This run uses the ASAP7 PDK with modified .lib files. The gates' delay, capacitance and power values were changed, so the results differ from those of the original ASAP7. The other PDK files (.lef, .gds, wire RC) are unchanged.

File: src/rtl/qu_common.sv
// Shared reorder-buffer types: storage cell layout, depth and wrap-bit pointer.
// Pure type/constant package, no logic.
package qu_common;

  localparam int ROB_DEPTH = 16;
  localparam int ROB_AW    = $clog2(ROB_DEPTH);
  localparam int XLEN_W    = 32;

  typedef logic [ROB_AW-1:0] rob_addr_t;

  typedef struct packed {
    logic      wrap;
    rob_addr_t addr;
  } rob_ptr_t;

  typedef struct packed {
    logic              valid;
    logic              ready;
    logic              exc;
    logic [4:0]        rd;
    logic [XLEN_W-1:0] value;
  } rob_cell_t;

endpackage

File: src/rtl/rob_ptr.sv
// Circular pointer with a wrap bit above the index; clr wins over inc.
// Updates one cycle after inc/clr; never stalls.
module rob_ptr #(
  parameter int AW = 4
) (
  input  logic          clk,
  input  logic          rst,
  input  logic          inc_i,
  input  logic          clr_i,
  output logic [AW-1:0] idx_o,
  output logic          wrap_o
);

  logic [AW:0] ptr_q, ptr_d;

  always_comb begin
    ptr_d = ptr_q;
    if (clr_i) begin
      ptr_d = '0;
    end else if (inc_i) begin
      ptr_d = ptr_q + (AW+1)'(1);
    end
  end

  always_ff @(posedge clk) begin
    if (rst) begin
      ptr_q <= '0;
    end else begin
      ptr_q <= ptr_d;
    end
  end

  assign idx_o  = ptr_q[AW-1:0];
  assign wrap_o = ptr_q[AW];

endmodule

File: src/rtl/rob_commit_ctrl.sv
// ROB head/tail control with in-order single-entry commit, RF writeback and flush.
// Grant/clear are combinational; commit/RF/flush outputs register 1 cycle later; alloc stalls when full or flushing.
module rob_commit_ctrl
  import qu_common::*;
#(
  parameter int DEPTH = ROB_DEPTH,
  parameter int XLEN  = XLEN_W
) (
  input  logic                     clk,
  input  logic                     rst,
  input  logic                     alloc_req,
  output logic                     alloc_gnt,
  output logic [$clog2(DEPTH)-1:0] alloc_tag,
  output logic                     rob_full,
  output logic                     rob_empty,
  output logic [$clog2(DEPTH)-1:0] head_rd_addr,
  input  rob_cell_t                head_rd_data,
  output logic                     clr_en,
  output logic [$clog2(DEPTH)-1:0] clr_addr,
  output logic                     rf_wr_en,
  output logic [4:0]               rf_wr_addr,
  output logic [XLEN-1:0]          rf_wr_data,
  output logic                     commit_valid,
  output logic [$clog2(DEPTH)-1:0] commit_tag,
  input  logic                     flush_in,
  output logic                     flush_out
);

  localparam int AW = $clog2(DEPTH);

  typedef logic [0:0] rob_cmt_state_t;
  localparam rob_cmt_state_t RUN   = 1'b0;
  localparam rob_cmt_state_t FLUSH = 1'b1;

  rob_cmt_state_t state_q, state_d;

  logic [AW-1:0] head_idx, tail_idx;
  logic          head_wrap, tail_wrap;
  logic          run;
  logic          commit;
  logic          exc_commit;
  logic          ptr_clr;

  logic            commit_valid_q, commit_valid_d;
  logic [AW-1:0]   commit_tag_q, commit_tag_d;
  logic            rf_wr_en_q, rf_wr_en_d;
  logic [4:0]      rf_wr_addr_q, rf_wr_addr_d;
  logic [XLEN-1:0] rf_wr_data_q, rf_wr_data_d;
  logic            flush_out_q, flush_out_d;

  rob_ptr #(.AW(AW)) u_head (
    .clk    (clk),
    .rst    (rst),
    .inc_i  (commit),
    .clr_i  (ptr_clr),
    .idx_o  (head_idx),
    .wrap_o (head_wrap)
  );

  rob_ptr #(.AW(AW)) u_tail (
    .clk    (clk),
    .rst    (rst),
    .inc_i  (alloc_gnt),
    .clr_i  (ptr_clr),
    .idx_o  (tail_idx),
    .wrap_o (tail_wrap)
  );

  assign run       = (state_q == RUN);
  assign ptr_clr   = !run;
  assign rob_empty = (head_idx == tail_idx) && (head_wrap == tail_wrap);
  assign rob_full  = (head_idx == tail_idx) && (head_wrap != tail_wrap);

  // No full-bypass: a same-cycle commit does not free a slot for this cycle's request.
  assign alloc_gnt = alloc_req && !rob_full && run && !flush_in;
  assign alloc_tag = tail_idx;

  assign head_rd_addr = head_idx;
  assign commit       = run && !rob_empty && head_rd_data.valid && head_rd_data.ready;
  assign exc_commit   = commit && head_rd_data.exc;
  assign clr_en       = commit;
  assign clr_addr     = head_idx;

  always_comb begin
    state_d        = RUN;
    flush_out_d    = 1'b0;
    commit_valid_d = commit;
    commit_tag_d   = commit_tag_q;
    rf_wr_en_d     = commit && !head_rd_data.exc && (head_rd_data.rd != 5'd0);
    rf_wr_addr_d   = rf_wr_addr_q;
    rf_wr_data_d   = rf_wr_data_q;
    if (commit) begin
      commit_tag_d = head_idx;
      rf_wr_addr_d = head_rd_data.rd;
      rf_wr_data_d = head_rd_data.value;
    end
    // A flush request arriving during FLUSH is absorbed by the single FLUSH cycle.
    if (run && (flush_in || exc_commit)) begin
      state_d     = FLUSH;
      flush_out_d = 1'b1;
    end
  end

  always_ff @(posedge clk) begin
    if (rst) begin
      state_q        <= RUN;
      commit_valid_q <= 1'b0;
      commit_tag_q   <= '0;
      rf_wr_en_q     <= 1'b0;
      rf_wr_addr_q   <= '0;
      rf_wr_data_q   <= '0;
      flush_out_q    <= 1'b0;
    end else begin
      state_q        <= state_d;
      commit_valid_q <= commit_valid_d;
      commit_tag_q   <= commit_tag_d;
      rf_wr_en_q     <= rf_wr_en_d;
      rf_wr_addr_q   <= rf_wr_addr_d;
      rf_wr_data_q   <= rf_wr_data_d;
      flush_out_q    <= flush_out_d;
    end
  end

  assign commit_valid = commit_valid_q;
  assign commit_tag   = commit_tag_q;
  assign rf_wr_en     = rf_wr_en_q;
  assign rf_wr_addr   = rf_wr_addr_q;
  assign rf_wr_data   = rf_wr_data_q;
  assign flush_out    = flush_out_q;

endmodule
File: config.mk
export PLATFORM = asap7
export DESIGN_NAME = rob_commit_ctrl
export DESIGN_NICKNAME = d
export VERILOG_FILES = /design/src/rtl/qu_common.sv /design/src/rtl/rob_ptr.sv /design/src/rtl/rob_commit_ctrl.sv
export SDC_FILE = /design/constraint.sdc
export NUM_CORES = 1
export LEC_CHECK = 0
export ABC_AREA = 1
export BC_NLDM_LIB_FILES = /design/modified/asap7sc7p5t_AO_RVT_FF_nldm_211120.lib /design/modified/asap7sc7p5t_INVBUF_RVT_FF_nldm_220122.lib /design/modified/asap7sc7p5t_OA_RVT_FF_nldm_211120.lib /design/modified/asap7sc7p5t_SIMPLE_RVT_FF_nldm_211120.lib /design/modified/asap7sc7p5t_SEQ_RVT_FF_nldm_220123.lib
export BUFFER_PORTS_ARGS = -buffer_cell BUFx4_ASAP7_75t_R
export CORE_ASPECT_RATIO = 1.4
export CORE_MARGIN = 1.2
export CORE_UTILIZATION = 53
export CORNER = BC
export CTS_CLUSTER_SIZE = 28
export DETAILED_ROUTE_END_ITERATION = 12
export HOLD_SLACK_MARGIN = 12.0
export PLACE_DENSITY = 0.85
export SLEW_MARGIN = 0
export SYNTH_ARGS = -nofsm -noshare
export SYNTH_HDL_FRONTEND = slang
export SYNTH_SLANG_ARGS = --single-unit
File: constraint.sdc
# times in ps, capacitances in fF
create_clock -name clk -period 381 [get_ports clk]
set_clock_uncertainty 10 [all_clocks]
set_input_delay 57.15 -clock clk [delete_from_list [all_inputs] [get_ports clk]]
set_output_delay 57.15 -clock clk [all_outputs]
set_load 1 [all_outputs]
File: asap7_excerpts/config.mk
# Some lines of asap7/config.mk
# The design's config.mk overrides what is set with ?=.
export DONT_USE_CELLS          = *x1p*_ASAP7* *xp*_ASAP7*
export DONT_USE_CELLS          += SDF* ICG*
export PLACE_DENSITY ?= 0.60
export MIN_ROUTING_LAYER       ?= M2
export MIN_CLK_ROUTING_LAYER   ?= M4
export MAX_ROUTING_LAYER       ?= M7
File: asap7_excerpts/tech.lef
# Some lines of asap7/lef/asap7_tech_1x_201209.lef
LAYER M2
  TYPE ROUTING ;
  DIRECTION HORIZONTAL ;
  WIDTH 0.018 ;
  PITCH 0.045 0.036 ;
END M2
LAYER M3
  TYPE ROUTING ;
  DIRECTION VERTICAL ;
  PITCH 0.036 ;
  WIDTH 0.018 ;
END M3
LAYER M4
  TYPE ROUTING ;
  DIRECTION HORIZONTAL ;
  PITCH 0.048 ;
  WIDTH 0.024 ;
END M4
LAYER M5
  TYPE ROUTING ;
  DIRECTION VERTICAL ;
  PITCH 0.048 ;
  WIDTH 0.024 ;
END M5
LAYER M6
  TYPE ROUTING ;
  DIRECTION HORIZONTAL ;
  PITCH 0.064 ;
  WIDTH 0.032 ;
END M6
LAYER M7
  TYPE ROUTING ;
  DIRECTION VERTICAL ;
  PITCH 0.064 ;
  WIDTH 0.032 ;
  TYPE ROUTING ;
  DIRECTION VERTICAL ;
END M7
# Some lines of asap7/lef/asap7sc7p5t_28_R_1x_220121a.lef
SITE asap7sc7p5t
  CLASS CORE ;
  SIZE 0.054 BY 0.270 ;
END asap7sc7p5t
File: asap7_excerpts/setRC.tcl
# Some lines of asap7/setRC.tcl
# kohm/um and fF/um, for estimates until the routed wires are extracted.
set_layer_rc -layer M2 -resistance 4.62311E-02 -capacitance 1.84542E-01
set_layer_rc -layer M3 -resistance 3.63251E-02 -capacitance 1.53955E-01
set_layer_rc -layer M4 -resistance 2.03083E-02 -capacitance 1.89434E-01
set_layer_rc -layer M5 -resistance 1.93005E-02 -capacitance 1.71593E-01
set_layer_rc -layer M6 -resistance 1.18619E-02 -capacitance 1.76146E-01
set_layer_rc -layer M7 -resistance 1.25311E-02 -capacitance 1.47030E-01
set_wire_rc -signal -resistance 3.23151E-02 -capacitance 1.73323E-01
set_wire_rc -clock -resistance 5.13971E-02 -capacitance 1.44549E-01
File: asap7_excerpts/modified/cells.lib
/* Modified .lib (not the original ASAP7 values) */
/* Excerpt of the modified library that the flow read. Cells: for some kinds of gate, the type with
   the most instances after synthesis (run 1). Some cells of the worst setup path after layout (run
   1) are included. Some of that path's arcs have their delay table, with only the index points near
   the path's slews and loads. Where several tables fit an arc's edges, the slowest sets its delay;
   tables that set no delay on this path are left out. Further tables are examples, with their first
   few index points only. Units and nominal conditions, the same in each file, are given once. Other
   cells, attributes and tables are omitted. */
/* /design/modified/asap7sc7p5t_AO_RVT_FF_nldm_211120.lib (modified) */
library (asap7sc7p5t_AO_RVT_FF_nldm_211120) {
  delay_model : table_lookup;
  capacitive_load_unit (1,ff);
  leakage_power_unit : "1pW";
  time_unit : "1ps";
  voltage_unit : "1V";
  nom_voltage : 0.77;
  lu_table_template (delay_template_7x7_x1) {
    variable_1 : input_net_transition;
    variable_2 : total_output_net_capacitance;
  }
  power_lut_template (power_template_7x7_x1) {
    variable_1 : input_transition_time;
    variable_2 : total_output_net_capacitance;
  }
  cell (AOI21x1_ASAP7_75t_R) {
    area : 0.11664;
    leakage_power () {
      value : 88.0639;
    }
    pin (Y) {
      direction : output;
      function : "(!A1 * !B) + (!A2 * !B)";
      timing () {
        related_pin : "A1";
        timing_sense : negative_unate;
        timing_type : combinational;
        cell_rise (delay_template_7x7_x1) {
          index_1 ("5, 10, 20");
          index_2 ("0.36, 0.72");
          values ( \
            "11.1007, 13.0281", \
            "12.8495, 14.9922", \
            "15.2422, 17.7093" \
          );
        }
      }
      internal_power () {
        related_pin : "B";
        when : "(!A1 * !A2)";
        rise_power (power_template_7x7_x1) {
          index_1 ("5, 10");
          index_2 ("0.36, 0.72, 1.44");
          values ( \
            "0.305312, 0.309807, 0.314479", \
            "0.300174, 0.302668, 0.307067" \
          );
        }
      }
    }
    pin (A1) {
      direction : input;
      capacitance : 1.21499;
    }
    pin (A2) {
      direction : input;
      capacitance : 1.06797;
    }
    pin (B) {
      direction : input;
      capacitance : 1.21679;
    }
  }
}
/* /design/modified/asap7sc7p5t_INVBUF_RVT_FF_nldm_220122.lib (modified) */
library (asap7sc7p5t_INVBUF_RVT_FF_nldm_211120) {
  lu_table_template (delay_template_7x7_x1) {
    variable_1 : input_net_transition;
    variable_2 : total_output_net_capacitance;
  }
  cell (BUFx2_ASAP7_75t_R) {
    area : 0.0729;
    leakage_power () {
      value : 107.853;
    }
    pin (Y) {
      direction : output;
      function : "A";
    }
    pin (A) {
      direction : input;
      capacitance : 0.571272;
    }
  }
  cell (BUFx4_ASAP7_75t_R) {
    area : 0.10206;
    pin (Y) {
      direction : output;
      function : "A";
      timing () {
        related_pin : "A";
        timing_sense : positive_unate;
        timing_type : combinational;
        cell_rise (delay_template_7x7_x1) {
          index_1 ("20, 40");
          index_2 ("2.88, 5.76");
          values ( \
            "25.0964, 28.0325", \
            "30.845, 33.8284" \
          );
        }
      }
    }
    pin (A) {
      direction : input;
      capacitance : 0.576146;
    }
  }
  cell (INVx1_ASAP7_75t_R) {
    area : 0.04374;
    leakage_power () {
      value : 39.4656;
    }
    pin (Y) {
      direction : output;
      function : "!A";
      timing () {
        related_pin : "A";
        timing_sense : negative_unate;
        timing_type : combinational;
        cell_rise (delay_template_7x7_x1) {
          index_1 ("20, 40, 80");
          index_2 ("0.72, 1.44");
          values ( \
            "14.0719, 18.7185", \
            "18.7638, 24.9256", \
            "25.22, 33.6801" \
          );
        }
      }
    }
    pin (A) {
      direction : input;
      capacitance : 0.615344;
    }
  }
}
/* /design/modified/asap7sc7p5t_OA_RVT_FF_nldm_211120.lib (modified) */
library (asap7sc7p5t_OA_RVT_FF_nldm_211120) {
  lu_table_template (delay_template_7x7_x1) {
    variable_1 : input_net_transition;
    variable_2 : total_output_net_capacitance;
  }
  cell (OAI21x1_ASAP7_75t_R) {
    area : 0.11664;
    leakage_power () {
      value : 174.907;
    }
    pin (Y) {
      direction : output;
      function : "(!A1 * !A2) + (!B)";
      timing () {
        related_pin : "A2";
        timing_sense : negative_unate;
        timing_type : combinational;
        cell_fall (delay_template_7x7_x1) {
          index_1 ("5, 10, 20, 40");
          index_2 ("2.88, 5.76, 11.52");
          values ( \
            "15.5928, 24.1107, 41.095", \
            "17.0921, 25.6472, 42.6167", \
            "19.7818, 28.6515, 45.6315", \
            "23.9445, 33.7838, 51.7316" \
          );
        }
      }
    }
    pin (A1) {
      direction : input;
      capacitance : 1.11529;
    }
    pin (A2) {
      direction : input;
      capacitance : 0.971028;
    }
    pin (B) {
      direction : input;
      capacitance : 1.241;
    }
  }
}
/* /design/modified/asap7sc7p5t_SIMPLE_RVT_FF_nldm_211120.lib (modified) */
library (asap7sc7p5t_SIMPLE_RVT_FF_nldm_250407) {
  lu_table_template (delay_template_7x7) {
    variable_1 : input_net_transition;
    variable_2 : total_output_net_capacitance;
  }
  power_lut_template (power_template_7x7) {
    variable_1 : input_transition_time;
    variable_2 : total_output_net_capacitance;
  }
  cell (AND3x1_ASAP7_75t_R) {
    area : 0.08748;
    cell_leakage_power : 133.478;
    leakage_power () {
      value : 133.478;
    }
    pin (Y) {
      direction : output;
      function : "(A * B * C)";
      timing () {
        related_pin : "A";
        timing_sense : positive_unate;
        timing_type : combinational;
        cell_rise (delay_template_7x7) {
          index_1 ("5, 10, 20");
          index_2 ("0.72, 1.44, 2.88");
          values ( \
            "27.7395, 32.2479, 39.9462", \
            "29.951, 34.4343, 42.1207", \
            "34.3346, 38.8414, 46.5521" \
          );
        }
      }
    }
    pin (A) {
      direction : input;
      capacitance : 0.75132;
    }
    pin (B) {
      direction : input;
      capacitance : 0.704314;
    }
    pin (C) {
      direction : input;
      capacitance : 0.74223;
    }
  }
  cell (NAND2x1_ASAP7_75t_R) {
    area : 0.08748;
    cell_leakage_power : 130.711;
    leakage_power () {
      value : 130.711;
    }
    pin (Y) {
      direction : output;
      function : "(!A) + (!B)";
      timing () {
        related_pin : "B";
        timing_sense : negative_unate;
        timing_type : combinational;
        cell_rise (delay_template_7x7) {
          index_1 ("10, 20");
          index_2 ("0.72, 1.44, 2.88");
          values ( \
            "9.36464, 11.8997, 16.6682", \
            "12.0554, 15.408, 20.7178" \
          );
        }
      }
      internal_power () {
        related_pin : "B";
        rise_power (power_template_7x7) {
          index_1 ("5, 10");
          index_2 ("0.72, 1.44, 2.88");
          values ( \
            "0.274532, 0.300152, 0.323594", \
            "0.250389, 0.272617, 0.298472" \
          );
        }
      }
    }
    pin (A) {
      direction : input;
      capacitance : 1.17609;
    }
    pin (B) {
      direction : input;
      capacitance : 1.1778;
    }
  }
  cell (NOR2x1_ASAP7_75t_R) {
    area : 0.08748;
    cell_leakage_power : 100.462;
    leakage_power () {
      value : 100.462;
    }
    pin (Y) {
      direction : output;
      function : "(!A * !B)";
      timing () {
        related_pin : "A";
        timing_sense : negative_unate;
        timing_type : combinational;
        cell_rise (delay_template_7x7) {
          index_1 ("5, 10");
          index_2 ("0.72, 1.44, 2.88");
          values ( \
            "12.9051, 16.4981, 23.5256", \
            "15.2232, 18.9308, 25.9934" \
          );
        }
      }
    }
    pin (A) {
      direction : input;
      capacitance : 1.14391;
    }
    pin (B) {
      direction : input;
      capacitance : 1.1594;
    }
  }
  cell (OR2x2_ASAP7_75t_R) {
    area : 0.08748;
    cell_leakage_power : 214.666;
    leakage_power () {
      value : 214.666;
    }
    pin (Y) {
      direction : output;
      function : "(A) + (B)";
      timing () {
        related_pin : "A";
        timing_sense : positive_unate;
        timing_type : combinational;
        cell_rise (delay_template_7x7) {
          index_1 ("10, 20, 40");
          index_2 ("1.44, 2.88");
          values ( \
            "18.8548, 21.6504", \
            "22.3552, 25.1507", \
            "27.4275, 30.2782" \
          );
        }
      }
    }
    pin (A) {
      direction : input;
      capacitance : 0.694684;
    }
    pin (B) {
      direction : input;
      capacitance : 0.692171;
    }
  }
  cell (XNOR2x2_ASAP7_75t_R) {
    area : 0.16038;
    pin (Y) {
      direction : output;
      function : "(A * B) + (!A * !B)";
      timing () {
        related_pin : "A";
        timing_sense : negative_unate;
        timing_type : combinational;
        when : "!B";
        cell_fall (delay_template_7x7) {
          index_1 ("20, 40, 80");
          index_2 ("1.44, 2.88");
          values ( \
            "44.0441, 48.0461", \
            "49.1004, 53.103", \
            "56.0435, 60.0377" \
          );
        }
      }
    }
    pin (A) {
      direction : input;
      capacitance : 0.876614;
    }
    pin (B) {
      direction : input;
      capacitance : 0.821615;
    }
  }
  cell (XOR2x2_ASAP7_75t_R) {
    area : 0.16038;
    cell_leakage_power : 263.392;
    leakage_power () {
      value : 263.392;
    }
    pin (Y) {
      direction : output;
      function : "(A * !B) + (!A * B)";
    }
    pin (A) {
      direction : input;
      capacitance : 0.806619;
    }
    pin (B) {
      direction : input;
      capacitance : 0.876209;
    }
  }
}
/* /design/modified/asap7sc7p5t_SEQ_RVT_FF_nldm_220123.lib (modified) */
library (asap7sc7p5t_SEQ_RVT_FF_nldm_220123) {
  lu_table_template (delay_template_7x7) {
    variable_1 : input_net_transition;
    variable_2 : total_output_net_capacitance;
  }
  power_lut_template (passive_power_template_7x1) {
    variable_1 : input_transition_time;
  }
  cell (DFFHQNx1_ASAP7_75t_R) {
    area : 0.2916;
    leakage_power () {
      value : 212.484;
    }
    pin (QN) {
      direction : output;
      function : "IQN";
      timing () {
        related_pin : "CLK";
        timing_sense : non_unate;
        timing_type : rising_edge;
        cell_rise (delay_template_7x7) {
          index_1 ("40, 80, 160");
          index_2 ("1.44, 2.88, 5.76");
          values ( \
            "66.5066, 74.5634, 88.0566", \
            "73.6457, 81.7041, 95.1994", \
            "82.9086, 90.9704, 104.48" \
          );
        }
      }
    }
    pin (CLK) {
      direction : input;
      capacitance : 0.631632;
      internal_power () {
        when : "(!D * !QN)";
        fall_power (passive_power_template_7x1) {
          index_1 ("5, 10");
          values ( \
            "0.766435, 0.760248" \
          );
        }
      }
    }
    pin (D) {
      direction : input;
      capacitance : 0.751833;
    }
    ff (IQN,IQNN) {
      clocked_on : "CLK";
      next_state : "!D";
    }
  }
}
The following results are with the modified .lib, not the original.
# Word level (Yosys, flattened, before mapping)
# Cells that the tools add are included.
dict set report word_totals {
  output_inout_bits 60
  register_bits 54
  word_cells 34
  in_bits 44
}
dict set report op_classes {
  mux 1
  reduce_logical 19
  eq_ne 3
  add_sub_neg 2
  n_bitwise 1
}
# op n
set op_table {}
lappend op_table {{logical AND 1 bit} 12}
lappend op_table {{adder 5 x 1 -> 5 bit, second input constant} 2}
lappend op_table {{nonzero test 5 bit} 1}
lappend op_table {{equality test 4 bit} 1}
lappend op_table {{zero test 1 bit} 4}
lappend op_table {{OR reduction 2 bit} 1}
lappend op_table {{equality test 1 bit} 1}
lappend op_table {{logical OR 1 bit} 1}
lappend op_table {{2-to-1 mux 1 bit} 1}
lappend op_table {{inequality test 1 bit} 1}
lappend op_table {{NOT 1 bit} 1}

# Logic depth before layout (Yosys ltp)
# Gate-level depths: netlist (run 1).
dict set report logic_depth {
  ltp_word 10
  ltp_mapped 8
  mapped_depth_nobuf 7
}

# Cells and area by module
# From an unflattened synthesis (run 1), not the netlist that was laid out.
dict set report unflattened {
  hier_cells 334
  hier_area_um2 42.778
}
# module cells_per_inst area_each_um2 seq_area_each_um2 n_inst
set by_module_without_submodules {}
lappend by_module_without_submodules {rob_commit_ctrl 264 34.584 12.830 1}
lappend by_module_without_submodules {rob_ptr 35 4.097 1.458 2}

# Least setup slack after synthesis (run 1)
# No wires, ideal clock.
dict set report synth_path {
  path_type {register to output}
  start {reg u_head.ptr_q[0]}
  end {out rob_empty}
  required_time_ps 313.8
  setup_slack_ps 79.2
  path_buffers 3
  arrival_ps 234.6
  stages_incl_launch_ff 8
  path_cell_list {DFFHQNx1 > XNOR2x1 > NAND2x1 > OR3x1 > BUFx2 > BUFx6f > BUFx4f > INVx1}
}
dict set report synth_via {
  elab_chain_cells 2
}
# item line
set synth_rtl {}
lappend synth_rtl {{start, declared} rob_ptr.sv:14} ;# logic [AW:0] ptr_q, ptr_d;
lappend synth_rtl {{start signal, assigned} rob_ptr.sv:29} ;# ptr_q <= ptr_d;
lappend synth_rtl {{equality test 4 bit} rob_commit_ctrl.sv:71} ;# assign rob_empty = (head_idx == tail_idx) && (head_wrap == tail_wrap);
lappend synth_rtl {{logical AND 1 bit} rob_commit_ctrl.sv:71}
lappend synth_rtl {{end, declared} rob_commit_ctrl.sv:15} ;# output logic rob_empty,
# Every way passes these cells.

# Final worst setup path (run 1)
dict set report layout_path {
  start {reg u_head.ptr_q[3]}
  end {out alloc_gnt}
}
dict set report layout_via {
  elab_chain_cells 6
}
# item line
set layout_rtl {}
lappend layout_rtl {{equality test 4 bit} rob_commit_ctrl.sv:72} ;# assign rob_full = (head_idx == tail_idx) && (head_wrap != tail_wrap);
lappend layout_rtl {{logical AND 1 bit} rob_commit_ctrl.sv:72}
lappend layout_rtl {{zero test 1 bit} rob_commit_ctrl.sv:75} ;# assign alloc_gnt = alloc_req && !rob_full && run && !flush_in;
lappend layout_rtl {{logical AND 1 bit (3 in a row)} rob_commit_ctrl.sv:75}
lappend layout_rtl {{end, declared} rob_commit_ctrl.sv:12} ;# output logic alloc_gnt,
# Every way passes these cells.

# The excerpt's cells in the synthesized netlist (run 1)
# cell_type n area_um2
set synth_cells_by_type {}
lappend synth_cells_by_type {INVx1 63 2.756}
lappend synth_cells_by_type {NAND2x1 58 5.074}
lappend synth_cells_by_type {DFFHQNx1 54 15.746}
lappend synth_cells_by_type {AOI21x1 52 6.065}
lappend synth_cells_by_type {BUFx2 20 1.458}
lappend synth_cells_by_type {XOR2x2 9 1.443}
lappend synth_cells_by_type {OR2x2 3 0.262}
lappend synth_cells_by_type {XNOR2x2 2 0.321}
lappend synth_cells_by_type {OAI21x1 2 0.233}
lappend synth_cells_by_type {AND3x1 1 0.087}
lappend synth_cells_by_type {NOR2x1 1 0.087}
lappend synth_cells_by_type {{types not in the excerpt (9)} 69 10.454}
lappend synth_cells_by_type {{all cells} 334 43.988}

# Slew, load and delay along the final worst setup path (run 1)
# With extracted wires. A load is pins plus wire; the timer also models wire resistance, so a delay can differ from the table's value at that load.
dict set report layout_path_start {
  path_type {register to output}
  launch_clock_arrival_ps 50.9
}
# cell_type arc edges input_wire_delay_ps in_slew_ps fanout load_cap_fF cell_delay_ps out_arrival_ps
set layout_arcs {}
lappend layout_arcs {DFFHQNx1 {CLK to QN} {rise to rise} 0.0 45.9 4 3.72 79.4 130.4}
lappend layout_arcs {XNOR2x2 {A to Y} {rise to fall} 0.3 46.3 1 1.39 50.0 180.7}
lappend layout_arcs {NAND2x1 {B to Y} {fall to rise} 0.2 14.2 3 2.49 16.9 197.8}
lappend layout_arcs {OR2x2 {A to Y} {rise to rise} 0.1 27.9 2 2.19 25.8 223.7}
lappend layout_arcs {OAI21x1 {A2 to Y} {rise to fall} 0.2 12.5 6 7.23 30.4 254.3}
lappend layout_arcs {INVx1 {A to Y} {fall to rise} 0.7 60.7 1 0.59 20.7 275.7}
lappend layout_arcs {BUFx4 {A to Y} {rise to rise} 0.0 24.7 1 1.21 24.7 300.5}
dict set report layout_capture {
  arrival_ps 300.6
  required_time_ps 313.9
  setup_slack_ps 13.2
}

The following results are with the modified .lib, not the original.
==> flow_metrics.tcl, run 1 <==
set metrics [dict create \
    outcome "completed" \
    ff2ff_setup_slack_ps 62 \
    cts-buffers-inserted 5 \
    crit_family "flip-flops" \
    yosys_warnings 1 \
    rows 39 \
    grtUsageTotal 0.0763 \
    vias_per_cell 5.78 \
    worst_slack_ps 13.2 \
    crit_slowest_cell "DFFHQNx1" \
    cts_tree "built" \
    rsz0062_at_grt "no" \
    setup_viol 0 \
    cp_max_fo 6 \
    slew_violations 0 \
    area_delta_synth_final_pct 26.8 \
    grt_max_degree 43 \
    p_int_mw 0.325 \
    grt-ovfl-total 0 \
    drt_pass1_iterations 4 \
    clock-root-buffer "BUFx2" \
    cts_max_path_buffers 2 \
    postSynthAreaPerCell_um2 0.132 \
    critical_path.cell_chain "XNOR2x2 > NAND2x1 > OR2x2 > OAI21x1 > INVx1 > BUFx4" \
    dpl.hpwl_um 635 \
    cts.clk_slew.worst_paths_ps 46 \
    cts_setup_buffers 0 \
    maxSlewHeadroom 0.564 \
    critPathBufInv 2 \
    final_area_um2 55.8 \
    regArea_um2 15.8 \
    core_region_area_um2 80.2 \
    grt_pass1_vias 2890 \
    synthesis.nets 378 \
    switching_power_mw 0.124 \
    vdd_drop_max_mv 3.12 \
    cts.sinks 54 \
    final_nets 467 \
    arrival_ps 301 \
    fin_crit_ps 368 \
    powerDensity_nw_per_um2 8060 \
    pwr-share-clk 0.312 \
    cts_max_level 2 \
    place_ws_ps 72.4 \
    insertion_delay_ps 51 \
    initial_utilization 0.549 \
    setup_tns_ps 0 \
    slowest_delay_ps 79 \
    die_area_um2 133 \
    dpl_cell_area_um2 54.9 \
    drc_errors 0 \
    synthDistinctLibCells 20 \
    max_freq_ghz 2.72 \
    synth_cells 334 \
    routed_wl_um 826 \
    ys_ff_latch 54 \
    drive_gt1_frac 0.318 \
    cts_hold_buf 0 \
    wl_per_cell_um 1.65 \
    via_count 2900 \
    finalCritPeriodShare 0.965 \
    power.leakage_nw 53.2 \
    startpoint_type "flip-flop" \
    n_antenna_cell 0 \
    synth_seq_area_share 0.358 \
    synthesis.area_um2 44.0 \
    die_x_um 10.1 \
    switching_share 0.276 \
    hold_viol 0 \
    antenna_left 0 \
    io_pins 104 \
    min_path_type "input port to flip-flop" \
    synthTopCellsByArea "DFFHQNx1, NAND3x1, AOI21x1, NAND2x1, INVx1" \
    p_seq_frac 0.514 \
    worst_pin_slew_ps 140 \
    endpoint_kind "output port" \
    critPathKind "flip-flop to output port" \
    place_congestion 0.535 \
    comb_power_share 0.174 \
    grt_pass1_wl_um 1340 \
    dr.first_iter.drc_count 92 \
    die_h_um 13.2 \
    crit_required_ps 314 \
    synth_top_area_frac 0.358 \
    fillers 429 \
    io_buffers 103 \
    synth_area_leader_cell "DFFHQNx1" \
    drv_cap 0 \
    multiInputGateArea_um2 22.9 \
]
through the flow:
step | hold slack (ps) | total power [mW] | cells | util
after global placement | 68.7 | 0.317 | 494 | 0.685
after detailed placement | 68.8 | 0.317 | 494 | 0.685
final | 22.0 | 0.449 | 502 | 0.696
after global routing | 18.1 | 0.459 | 502 | 0.696
after floorplan | 59.3 | 0.287 | 334 | -
after CTS | 21.7 | 0.452 | 502 | 0.695
synthesized netlist by cell type:
cell and n:
AND3x1 1, XNOR2x1 2, NAND2x1 58, INVx1 63
AOI21x1 52, OR2x2 3, OAI21x1 2, OR4x1 2
BUFx2 20, XOR2x2 9, OR3x1 2, XNOR2x2 2
NOR2x1 1, BUFx3 1, NAND3x1 53, OR5x1 1
DFFHQNx1 54, BUFx4f 2, INVx2 1, BUFx6f 5
area by class of cell:
class                           instances  share of cell area
Sequential cell                        54               0.283
Clock inverter                          2             0.00261
Inverter                               64              0.0510
Timing Repair Buffer                  110               0.199
Multi-Input combinational cell        188               0.411
Clock buffer                            6              0.0123
Tap cell                               78              0.0408
worst min-delay path, stage by stage:
cell     delay, ps
BUFx4           17
INVx1           13
AOI21x1         17
power groups by stage:
stage	registers (mW)	clock network, mW	logic [mW]
after floorplan	0.238	0	0.0482
after global placement	0.239	0	0.0782
after detailed placement	0.239	0	0.0786
after CTS	0.231	0.142	0.0788
after global routing	0.231	0.147	0.0809
final	0.231	0.140	0.0782
worst paths after layout:
path                                 startpoint        endpoint  depth (start not counted)
worst max-delay path            u_head.ptr_q[3]       alloc_gnt                          6
worst min-delay path                   flush_in         state_q                          3
worst max register to register  u_head.ptr_q[2]  rf_wr_data[24]                          6
worst min register to register   rf_wr_data[17]  rf_wr_data[17]                          3
metal layers:
metal	vias to the layer above	GRT usage	wire, um
M4	59	0.0241	61
M3	152	0.154	405
M1	1201	-	-
M6	0	0	0
M5	0	0.0311	49
M2	1488	0.162	310
M7	-	0	0
logic make-up (layout without fill, tap and decap cells):
logic type | count (synthesis) | in the layout | share of synthesized area
xor gates and xnor gates | 13 | 13 | 0.0481
buffers and inverters | 92 | 182 | 0.121
and+or+nand+nor | 121 | 121 | 0.330
AOI/OAI and AO/OA | 54 | 54 | 0.143
DFF | 54 | 54 | 0.358
registers in the layout, summed over array words and instances, names as in the netlist:
signal,count
commit_valid,1
u_head.ptr_q,5
commit_tag,4
u_tail.ptr_q,5
rf_wr_addr,5
rf_wr_data,32
rf_wr_en,1
state_q,1
what timing repair did:
action | 4_1_cts | 5_1_grt
resized for setup | 0 | 1
setup endpoints to repair | 0 | 1
endpoints found under the hold margin | 0 | 0
cell usage in the layout, fill, tap and decap left out, types with 2 or more instances in the layout:
| cell | n |
|---|---|
| AOI21x1 | 52 |
| BUFx2 | 5 |
| BUFx3 | 7 |
| BUFx4 | 103 |
| DFFHQNx1 | 53 |
| INVx1 | 63 |
| NAND2x1 | 58 |
| NAND3x1 | 53 |
| OAI21x1 | 2 |
| OR2x2 | 3 |
| OR4x1 | 2 |
| XNOR2x1 | 2 |
| XNOR2x2 | 2 |
| XOR2x2 | 9 |
Note: power is estimated with default switching activity, not from simulation.
==> run 2, diff against run 1 <==
==> constraint.sdc (replaced) <==
# times in ps, capacitances in fF
create_clock -name clk -period 381 [get_ports clk]
set_clock_uncertainty 10 [all_clocks]
set_input_delay 38.1 -clock clk [delete_from_list [all_inputs] [get_ports clk]]
set_output_delay 38.1 -clock clk [all_outputs]
set_load 1 [all_outputs]
The following results are with the modified .lib, not the original.
==> flow_metrics.tcl, run 2 (synthesis results as in run 1) <==
set metrics [dict create \
    outcome "completed" \
    slowest_delay_ps 87 \
    io_pins 104 \
    insertion_delay_ps 50 \
    grt_pass1_vias 3144 \
    grt-ovfl-total 0 \
    min_from "head_rd_data[7]" \
    min_path_type "input port to flip-flop" \
    grt_max_degree 48 \
    cts_setup_buffers 0 \
    largest_reg_flops 32 \
    wl_m4_um 74 \
    setup_tns_ps 0 \
    dr.first_iter.drc_count 58 \
    critPathKind "flip-flop to output port" \
    drt_pass1_iterations 4 \
    powerDensity_nw_per_um2 7560 \
    cts_tree "built" \
    wl_per_cell_um 1.65 \
    n_antenna_cell 0 \
    r2r-end "rf_wr_data[28]" \
    endpoint_kind "output port" \
    arrival_ps 305 \
    worst_pin_slew_ps 126 \
    rsz0062_at_grt "no" \
    cts_max_path_buffers 2 \
    cp_max_fo 6 \
    power.leakage_nw 55.3 \
    dpl.hpwl_um 643 \
    startpoint "u_head.ptr_q[0]" \
    drc_errors 0 \
    min_to "rf_wr_data[7]" \
    antenna_left 0 \
    routed_wl_um 891 \
    place_congestion 0.560 \
    clock-root-buffer "BUFx2" \
    cts_max_level 2 \
    rows 39 \
    grt_pass1_wl_um 1450 \
    layout_commonest_cell "BUFx4" \
    crit_required_ps 333 \
    finalCritPeriodShare 0.926 \
    grtUsageTotal 0.0826 \
    vdd_drop_max_mv 3.45 \
    initial_utilization 0.549 \
    hold_depth 4 \
    slew_violations 0 \
    drv_cap 0 \
    final_nets 506 \
    ff2ff_setup_slack_ps 58 \
    drive_gt1_frac 0.376 \
    critPathBufInv 2 \
    cts-buffers-inserted 5 \
    dpl.cell_count 494 \
    maxSlewHeadroom 0.607 \
    crit_slowest_cell "DFFHQNx1" \
    fin_crit_ps 353 \
    hold_viol 0 \
    via_count 3105 \
    cts.clk_slew.worst_paths_ps 47 \
    critical_path.cell_chain "XNOR2x1 > NAND2x1 > OR2x2 > OAI21x1 > INVx1 > BUFx4" \
    vias_per_cell 5.74 \
    drt-m2-wl_um 309 \
    startpoint_type "flip-flop" \
    final_cell_mix "BUFx4, INVx1, NAND2x1" \
    reg2reg_from "u_head.ptr_q[0]" \
    instances_no_fill 541 \
    routed-wl-m3_um 459 \
    cts.sinks 54 \
    core_region_area_um2 80.2 \
    area_delta_synth_final_pct 33.3 \
    setup_viol 0 \
    r2r_cells 7 \
    die_area_um2 133 \
    die_x_um 10.1 \
    io_buffers 103 \
    crit_family "flip-flops" \
    die_h_um 13.2 \
    max_freq_ghz 2.84 \
    p_total_mw 0.443 \
]
==> run 2: changes by cell type in the layout (fill, tap and decap cells not counted) <==
cell	previous run	this run
BUFx16f	1	0
BUFx2	5	44
BUFx3	7	4
BUFx6f	0	4
DFFHQNx1	53	54
DFFHQNx2	1	0
INVx1	63	62
INVx3	1	2
==> run 2: cell type report <==
cell class | count | area (um2)
multi-input cells | 188 | 22.9
repair buffers | 149 | 14.1
inverters | 64 | 2.84
well taps | 78 | 2.27
fillers | 378 | 21.5
clock buffers | 6 | 0.510
flip-flops and latches | 54 | 15.7
clock inverters | 2 | 0.175
==> run 2: per-layer routing <==
metal / vias up / part of all wire / GRT usage
M7: - / 0 / 0
M6: 0 / 0 / 0
M5: 0 / 0.055 / 0.0280
M4: 54 / 0.083 / 0.0266
M3: 162 / 0.52 / 0.179
M2: 1609 / 0.35 / 0.166
M1: 1280 / - / -
==> run 2: repair_timing <==
item | in CTS | in global routing
endpoints found under the hold margin | 38 | 0
hold buffers | 39 | 0
gates resized for setup | 0 | 0
==> run 2: stage by stage <==
step	util	area, um2	worst slack, ps	hold WS (ps)
after floorplan	-	44.0	97.3	40.2
after global placement	0.687	55.1	77.1	63.1
after detailed placement	0.687	55.1	72.3	63.6
after CTS	0.731	58.6	27.9	16.0
after global routing	0.731	58.6	17.5	12.6
final	0.731	58.6	28.3	15.7
==> run 2: worst reg2reg max path: cells and delay by family (launching register included) <==
family	cells	stage delay (ps)
simple gates	3	73
buf+inv	1	54
compound gates	2	45
xor+xnor	1	40
flops	1	87
==> run 2: worst max-delay path by stage <==
stage | to | slack [ps] | cells past startpoint
5_1_grt | alloc_gnt | 18 | 6
6_report | alloc_gnt | 28 | 6
4_1_cts | alloc_gnt | 28 | 6
3_5_place_dp | rf_wr_data[28] | 72 | 6
2_1_floorplan | rf_wr_addr[3] | 97 | 8
3_3_place_gp | rf_wr_addr[4] | 77 | 6
==> run 2: power breakdown <==
part           switching, mW  internal, mW  total, mW  leakage, nW
logic                 0.0450        0.0464     0.0915         42.2
registers            0.00174         0.229      0.231         12.5
clock network         0.0798        0.0414      0.121        0.589
total                  0.127         0.317      0.443         55.3
